[config.mk]
export PLATFORM = ihp-sg13g2
export DESIGN_NAME = multicycle_control_fsm
export DESIGN_NICKNAME = d
export VERILOG_FILES = /design/src/rtl/mcfsm_pkg.sv /design/src/rtl/mcfsm_ctrl_decode.sv /design/src/rtl/multicycle_control_fsm.sv
export SDC_FILE = /design/constraint.sdc
export NUM_CORES = 1
export LEC_CHECK = 0
export BUFFER_PORTS_ARGS = -buffer_cell sg13g2_buf_2
export CAP_MARGIN = 20
export CELL_PAD_IN_SITES_DETAIL_PLACEMENT = 1
export CELL_PAD_IN_SITES_GLOBAL_PLACEMENT = 1
export CORE_AREA = 18 18 81 84
export DETAILED_ROUTE_END_ITERATION = 8
export DIE_AREA = 0 0 99 102
export PLACE_DENSITY_LB_ADDON = 0.25
export SLEW_MARGIN = 5
export SYNTH_ARGS = -nofsm -noshare
export SYNTH_HDL_FRONTEND = slang
export SYNTH_SLANG_ARGS = --single-unit
[constraint.sdc]
create_clock -name clk -period 1.8 [get_ports clk]
set_input_delay 0.18 -clock clk [delete_from_list [all_inputs] [get_ports clk]]
set_output_delay 0.18 -clock clk [all_outputs]
set_load 0.01 [all_outputs]
[src/rtl/mcfsm_pkg.sv]
// Shared types and encodings for the multicycle control FSM: state enum, opcode
// classes, control-word bit positions and field codes.
package mcfsm_pkg;

   localparam int OPC_W_DEF  = 6;
   localparam int CTRL_W_DEF = 16;
   localparam int CNT_W_DEF  = 32;

   typedef enum logic [3:0] {
      S_FETCH   = 4'd0,
      S_DECODE  = 4'd1,
      S_EXEC_R  = 4'd2,
      S_EXEC_I  = 4'd3,
      S_ALU_WB  = 4'd4,
      S_MEM_ADR = 4'd5,
      S_MEM_RD  = 4'd6,
      S_MEM_WB  = 4'd7,
      S_MEM_WR  = 4'd8,
      S_BRANCH  = 4'd9,
      S_JUMP    = 4'd10,
      S_HALT    = 4'd11
   } state_t;

   localparam logic [5:0] OP_LW   = 6'b100000;
   localparam logic [5:0] OP_SW   = 6'b100001;
   localparam logic [5:0] OP_BNE  = 6'b110000;
   localparam logic [5:0] OP_J    = 6'b110001;
   localparam logic [5:0] OP_HALT = 6'b111111;

   // ctrl_word bit positions; multi-bit fields give their LSB
   localparam int B_PCWC  = 15;
   localparam int B_PCW   = 14;
   localparam int B_IORD  = 13;
   localparam int B_MEMR  = 12;
   localparam int B_MEMW  = 11;
   localparam int B_M2R   = 10;
   localparam int B_IRW   = 9;
   localparam int B_PCSRC = 7;
   localparam int B_ALUOP = 5;
   localparam int B_SRCB  = 3;
   localparam int B_SRCA  = 2;
   localparam int B_REGW  = 1;
   localparam int B_REGD  = 0;

   localparam logic [1:0] SRCB_B    = 2'b00;
   localparam logic [1:0] SRCB_ONE  = 2'b01;
   localparam logic [1:0] SRCB_IMM  = 2'b10;
   localparam logic [1:0] SRCB_RD2  = 2'b11;
   localparam logic [1:0] PCS_ALU    = 2'b00;
   localparam logic [1:0] PCS_ALUOUT = 2'b01;
   localparam logic [1:0] PCS_JUMP   = 2'b10;
   localparam logic [1:0] ALUOP_ADD  = 2'b00;
   localparam logic [1:0] ALUOP_SUB  = 2'b01;
   localparam logic [1:0] ALUOP_FUNC = 2'b10;

   // Enables that must not fire again while the FSM is held
   localparam logic [CTRL_W_DEF-1:0] SIDE_FX_MASK =
      CTRL_W_DEF'((1 << B_PCWC) | (1 << B_PCW) | (1 << B_IRW) | (1 << B_REGW) | (1 << B_MEMW));

endpackage

[src/rtl/mcfsm_ctrl_decode.sv]
// Combinational state -> ctrl_word table; every field not named for a state stays 0.
module mcfsm_ctrl_decode
   import mcfsm_pkg::*;
(
   input  state_t                  state,
   output logic [CTRL_W_DEF-1:0]   ctrl
);

   always_comb begin
      ctrl = '0;
      case (state)
         S_FETCH: begin
            ctrl[B_IRW]           = 1'b1;
            ctrl[B_PCW]           = 1'b1;
            ctrl[B_MEMR]          = 1'b1;
            ctrl[B_SRCB +: 2]     = SRCB_ONE;
            ctrl[B_ALUOP +: 2]    = ALUOP_ADD;
            ctrl[B_PCSRC +: 2]    = PCS_ALU;
         end
         S_DECODE: begin
            ctrl[B_SRCB +: 2]     = SRCB_IMM;
            ctrl[B_ALUOP +: 2]    = ALUOP_ADD;
         end
         S_EXEC_R: begin
            ctrl[B_SRCA]          = 1'b1;
            ctrl[B_SRCB +: 2]     = SRCB_B;
            ctrl[B_ALUOP +: 2]    = ALUOP_FUNC;
         end
         S_EXEC_I: begin
            ctrl[B_SRCA]          = 1'b1;
            ctrl[B_SRCB +: 2]     = SRCB_IMM;
            ctrl[B_ALUOP +: 2]    = ALUOP_FUNC;
         end
         S_ALU_WB: begin
            ctrl[B_REGW]          = 1'b1;
            ctrl[B_REGD]          = 1'b1;
         end
         S_MEM_ADR: begin
            ctrl[B_SRCA]          = 1'b1;
            ctrl[B_SRCB +: 2]     = SRCB_IMM;
            ctrl[B_ALUOP +: 2]    = ALUOP_ADD;
         end
         S_MEM_RD: begin
            ctrl[B_MEMR]          = 1'b1;
            ctrl[B_IORD]          = 1'b1;
         end
         S_MEM_WB: begin
            ctrl[B_REGW]          = 1'b1;
            ctrl[B_M2R]           = 1'b1;
         end
         S_MEM_WR: begin
            ctrl[B_MEMW]          = 1'b1;
            ctrl[B_IORD]          = 1'b1;
         end
         S_BRANCH: begin
            ctrl[B_PCWC]          = 1'b1;
            ctrl[B_SRCA]          = 1'b1;
            ctrl[B_SRCB +: 2]     = SRCB_B;
            ctrl[B_ALUOP +: 2]    = ALUOP_SUB;
            ctrl[B_PCSRC +: 2]    = PCS_ALUOUT;
         end
         S_JUMP: begin
            ctrl[B_PCW]           = 1'b1;
            ctrl[B_PCSRC +: 2]    = PCS_JUMP;
         end
         default: ctrl = '0;
      endcase
   end

endmodule

[src/rtl/multicycle_control_fsm.sv]
// Multicycle control unit: FETCH/DECODE/EXECUTE/MEMORY/WRITEBACK sequencing.
// Define MCFSM_PERF_CNT_EN to add the retired-instruction counter and port.
module multicycle_control_fsm
   import mcfsm_pkg::*;
#(
   parameter int OPC_W  = OPC_W_DEF,
   parameter int CTRL_W = CTRL_W_DEF,
   parameter int CNT_W  = CNT_W_DEF
) (
   input  logic              clk,
   input  logic              reset,
   input  logic              step_en,
   input  logic [OPC_W-1:0]  opcode,
   output logic [CTRL_W-1:0] ctrl_word,
   output logic [3:0]        state_o,
   output logic              halted
`ifdef MCFSM_PERF_CNT_EN
   ,
   output logic [CNT_W-1:0]  retired
`endif
);

   state_t              state, nxt;
   logic                is_store;
   logic                bad_state;
   logic [CTRL_W-1:0]   raw_ctrl;

   always_comb begin
      nxt = S_HALT;
      case (state)
         S_FETCH:   nxt = S_DECODE;
         S_DECODE: begin
            casez (opcode)
               6'b00????: nxt = S_EXEC_R;
               6'b01????: nxt = S_EXEC_I;
               OP_LW,
               OP_SW:     nxt = S_MEM_ADR;
               OP_BNE:    nxt = S_BRANCH;
               OP_J:      nxt = S_JUMP;
               default:   nxt = S_HALT;
            endcase
         end
         S_EXEC_R,
         S_EXEC_I:  nxt = S_ALU_WB;
         S_MEM_ADR: nxt = is_store ? S_MEM_WR : S_MEM_RD;
         S_MEM_RD:  nxt = S_MEM_WB;
         S_ALU_WB,
         S_MEM_WB,
         S_MEM_WR,
         S_BRANCH,
         S_JUMP:    nxt = S_FETCH;
         default:   nxt = S_HALT;
      endcase
   end

   // Corrupt encodings escape to HALT even while the FSM is held
   assign bad_state = (state > S_HALT);

   // opcode is only valid in DECODE, so the load/store choice is remembered for MEM_ADR
   always_ff @(posedge clk or posedge reset) begin
      if (reset) begin
         state    <= S_FETCH;
         halted   <= 1'b0;
         is_store <= 1'b0;
      end else if (step_en || bad_state) begin
         state  <= nxt;
         halted <= (nxt == S_HALT);
         if (state == S_DECODE)
            is_store <= (opcode == OP_SW);
      end
   end

   mcfsm_ctrl_decode u_decode (
      .state (state),
      .ctrl  (raw_ctrl)
   );

   // A held cycle keeps the datapath steering but drops every write enable
   assign ctrl_word = step_en ? raw_ctrl : (raw_ctrl & ~SIDE_FX_MASK);
   assign state_o   = state;

`ifdef MCFSM_PERF_CNT_EN
   logic retire_st;
   assign retire_st = (state == S_ALU_WB) || (state == S_MEM_WB) || (state == S_MEM_WR) ||
                      (state == S_BRANCH) || (state == S_JUMP);

   always_ff @(posedge clk or posedge reset) begin
      if (reset)
         retired <= '0;
      else if (step_en && retire_st)
         retired <= retired + 1'b1;
   end
`endif

endmodule
==> impl_metrics.env <==
export IMPL_outcome="completed"
export IMPL_metal2_usage_pct=10.9
export IMPL_cts_sinks=6
export IMPL_first_pass_iters=4
export IMPL_synth_area_sq_um=1120
export IMPL_syn_num_nets=97
export IMPL_setup_viol=0
export IMPL_cts_htree_levels=1
export IMPL_gp_congestion=0.527
export IMPL_pin_count=30
export IMPL_fmax_mhz=789
export IMPL_min_path_cells=3
export IMPL_cp_end_kind="primary output"
export IMPL_path_delay_family="buffers and inverters"
export IMPL_powerDensity_nw_per_um2=707
export IMPL_finalCritPeriodShare_pct=70.4
export IMPL_placed_cell_area_sq_um=1330
export IMPL_via_per_inst=5.61
export IMPL_cellLeakagePower_nw=159
export IMPL_crit_buf_inv=3
export IMPL_grt_max_degree=9
export IMPL_nWellTaps=0
export IMPL_drt_initial_drc_count=21
export IMPL_hold_viol=0
export IMPL_synth_area_leader_cell="dfrbpq_1"
export IMPL_vias=668
export IMPL_fin_skew_ns=0.00315
export IMPL_timing_slew_headroom_pct=92.8
export IMPL_fp_row_count=17
export IMPL_rsz0062_at_grt="no"
export IMPL_diodes=0
export IMPL_finalInstanceArea_sq_um=1350
export IMPL_wire_per_inst_microns=24.7
export IMPL_grt_pass1_wl_microns=4630
export IMPL_synth_cells=88
export IMPL_cpPeakStageDelay_ns=0.22
export IMPL_metal3_usage_pct=5.95
export IMPL_synthDominantCellAreaShare_pct=26.3
export IMPL_cts_setup_buffers=0
export IMPL_min_to="is_store"
export IMPL_synth_cell_type_count=32
export IMPL_start_util_pct=27.9
export IMPL_netlist_top_cells_area="dfrbpq_1 (26%), nand2_1 (7.1%), nor2_1 (6.5%)"
export IMPL_drc=0
export IMPL_finalNetCount=130
export IMPL_clock_latency_ns=0.14
export IMPL_setup_tns_ns=0
export IMPL_synth_most_common_cell="nand2_1"
export IMPL_grt_use_metal4_pct=0
export IMPL_cp_slowest_cell="dfrbpq_1"
export IMPL_dp_hpwl_microns=2540
export IMPL_fp_dieH_microns=102
export IMPL_die_x_microns=99
export IMPL_cap_violations=0
export IMPL_worstPathMaxFanout=8
export IMPL_clk_pin_slew_ns=0.04
export IMPL_r2r_cells=7
export IMPL_gr_usage_all_layers_pct=4.09
export IMPL_antenna_found_initial=0
export IMPL_core_area_sq_um=4010
export IMPL_cts_hold_buf=0
export IMPL_crit_chain="buf_1, buf_1, nand2b_1, and4_1, buf_2"
export IMPL_area_growth_pct=20.9
export IMPL_worstMarginPinSlew_ns=0.181
export IMPL_cts_path_max_buffers=2
export IMPL_first_global_vias=711
export IMPL_netlist_top_cells_count="nand2_1 (11), nor2_1 (10), dfrbpq_1 (6)"
export IMPL_ys_flop_type="dfrbpq_1"
export IMPL_critPathArrivalTime_ns=1.09
export IMPL_cts_resized=0
export IMPL_hp_class="primary input to flip-flop"
export IMPL_avgSynthCellArea_sq_um=12.7
export IMPL_start_kind="flip-flop"
export IMPL_drv_fanout=0
export IMPL_min_from="opcode[0]"
export IMPL_ys_ff_latch=6
export IMPL_wl_microns=2940
export IMPL_ir_drop_mv=2.21
export IMPL_portBuffers=29
export IMPL_die_area_sq_um=10100
export IMPL_cts_tree="done"
export IMPL_grt_overflow_total=0
export IMPL_ant_nets=0
export IMPL_required_ns=1.62
export IMPL_worstSetupPathType="flip-flop to primary output"
export IMPL_timing_rr_start="state_o[0]"
export IMPL_ys_warn_count=1
export IMPL_finalMaxSlewViolations=0
export IMPL_rrSetupSlack_ns=0.59
export IMPL_root_buffer="buf_2"
export IMPL_drive_above_1_share_pct=31.9
export IMPL_path_common_cell="buf_1"
export IMPL_ys_seq_area_share_pct=26.3
export IMPL_busiest_layer="Metal2"
export IMPL_fin_crit_ns=1.27
export IMPL_r2r_end="halted"
export IMPL_cts_buffers=3
==> metal layers <==
| metal | share of wire [%] | wire [microns] |
|---|---|---|
| Metal2 | 59 | 1740 |
| Metal3 | 40 | 1190 |
| Metal4 | 0.48 | 14 |
| Metal5 | 0 | 0 |
==> layout by cell type (no fill, tap or decap), types with 2 or more instances in the layout <==
cell type  count
a21o_1         3
nand3_1        2
nor2_1        10
o21ai_1        4
nor2b_1        3
nor3_1         2
a21oi_1        3
nor2b_2        2
a22oi_1        2
and2_1         5
or2_1          2
nand4_1        3
buf_1          6
nor4_1         4
mux2_1         2
nand2_1       11
inv_1          4
a221oi_1       2
nand2b_1       2
buf_2         32
dfrbpq_1       6
==> tightest hold or removal path, cell delays in order <==
cell and delay, ns:
buf_2 0.07, nand4_1 0.04, nand2_1 0.05
==> sequential cells by signal, summed over array words and instances (netlist names) <==
| name | count |
|---|---|
| is_store | 1 |
| halted | 1 |
| state_o | 4 |
==> layout make-up <==
class / instances / area, sq um
Inverter: 5 / 29.0
Sequential cell: 6 / 294
Timing Repair Buffer: 35 / 307
Clock buffer: 3 / 27.2
Fill cell: 317 / 2660
Multi-Input combinational cell: 70 / 697
==> stage by stage <==
stage / setup WS (ns) / util [%] / cells / power [mW] / hold WS [ns]
final: 0.533 / 33.8 / 119 / 0.957 / 0.228
after detailed placement: 0.606 / 33.1 / 116 / 0.910 / 0.301
after global placement: 0.673 / 33.1 / 116 / 0.906 / 0.307
after global routing: 0.420 / 33.8 / 119 / 1.05 / 0.229
after floorplan: 0.874 / - / 88 / 0.735 / 0.262
after CTS: 0.513 / 33.8 / 119 / 0.975 / 0.227
==> power by group <==
part	switching (mW)	internal, mW	total (mW)
logic	0.336	0.271	0.607
registers	0.0394	0.250	0.290
clock network	0.0278	0.0327	0.0606
==> how the worst max path moves through the flow <==
stage	start	end	slack (ns)	cells past startpoint
2_1_floorplan	state_o[1]	ctrl_word[1]	0.87	4
3_3_place_gp	state_o[0]	halted	0.67	7
3_5_place_dp	state_o[0]	halted	0.61	7
4_1_cts	state_o[0]	ctrl_word[1]	0.51	5
5_1_grt	state_o[0]	halted	0.42	7
6_report	state_o[0]	ctrl_word[1]	0.53	5
==> kinds of logic after synthesis <==
family / synth area share, %
mux: 3.24
flops: 26.3
simple gates: 42.8
buf+inv: 11.5
xor+xnor: 2.59
compound gates: 13.6
Note: power is estimated with default switching activity, not from simulation.
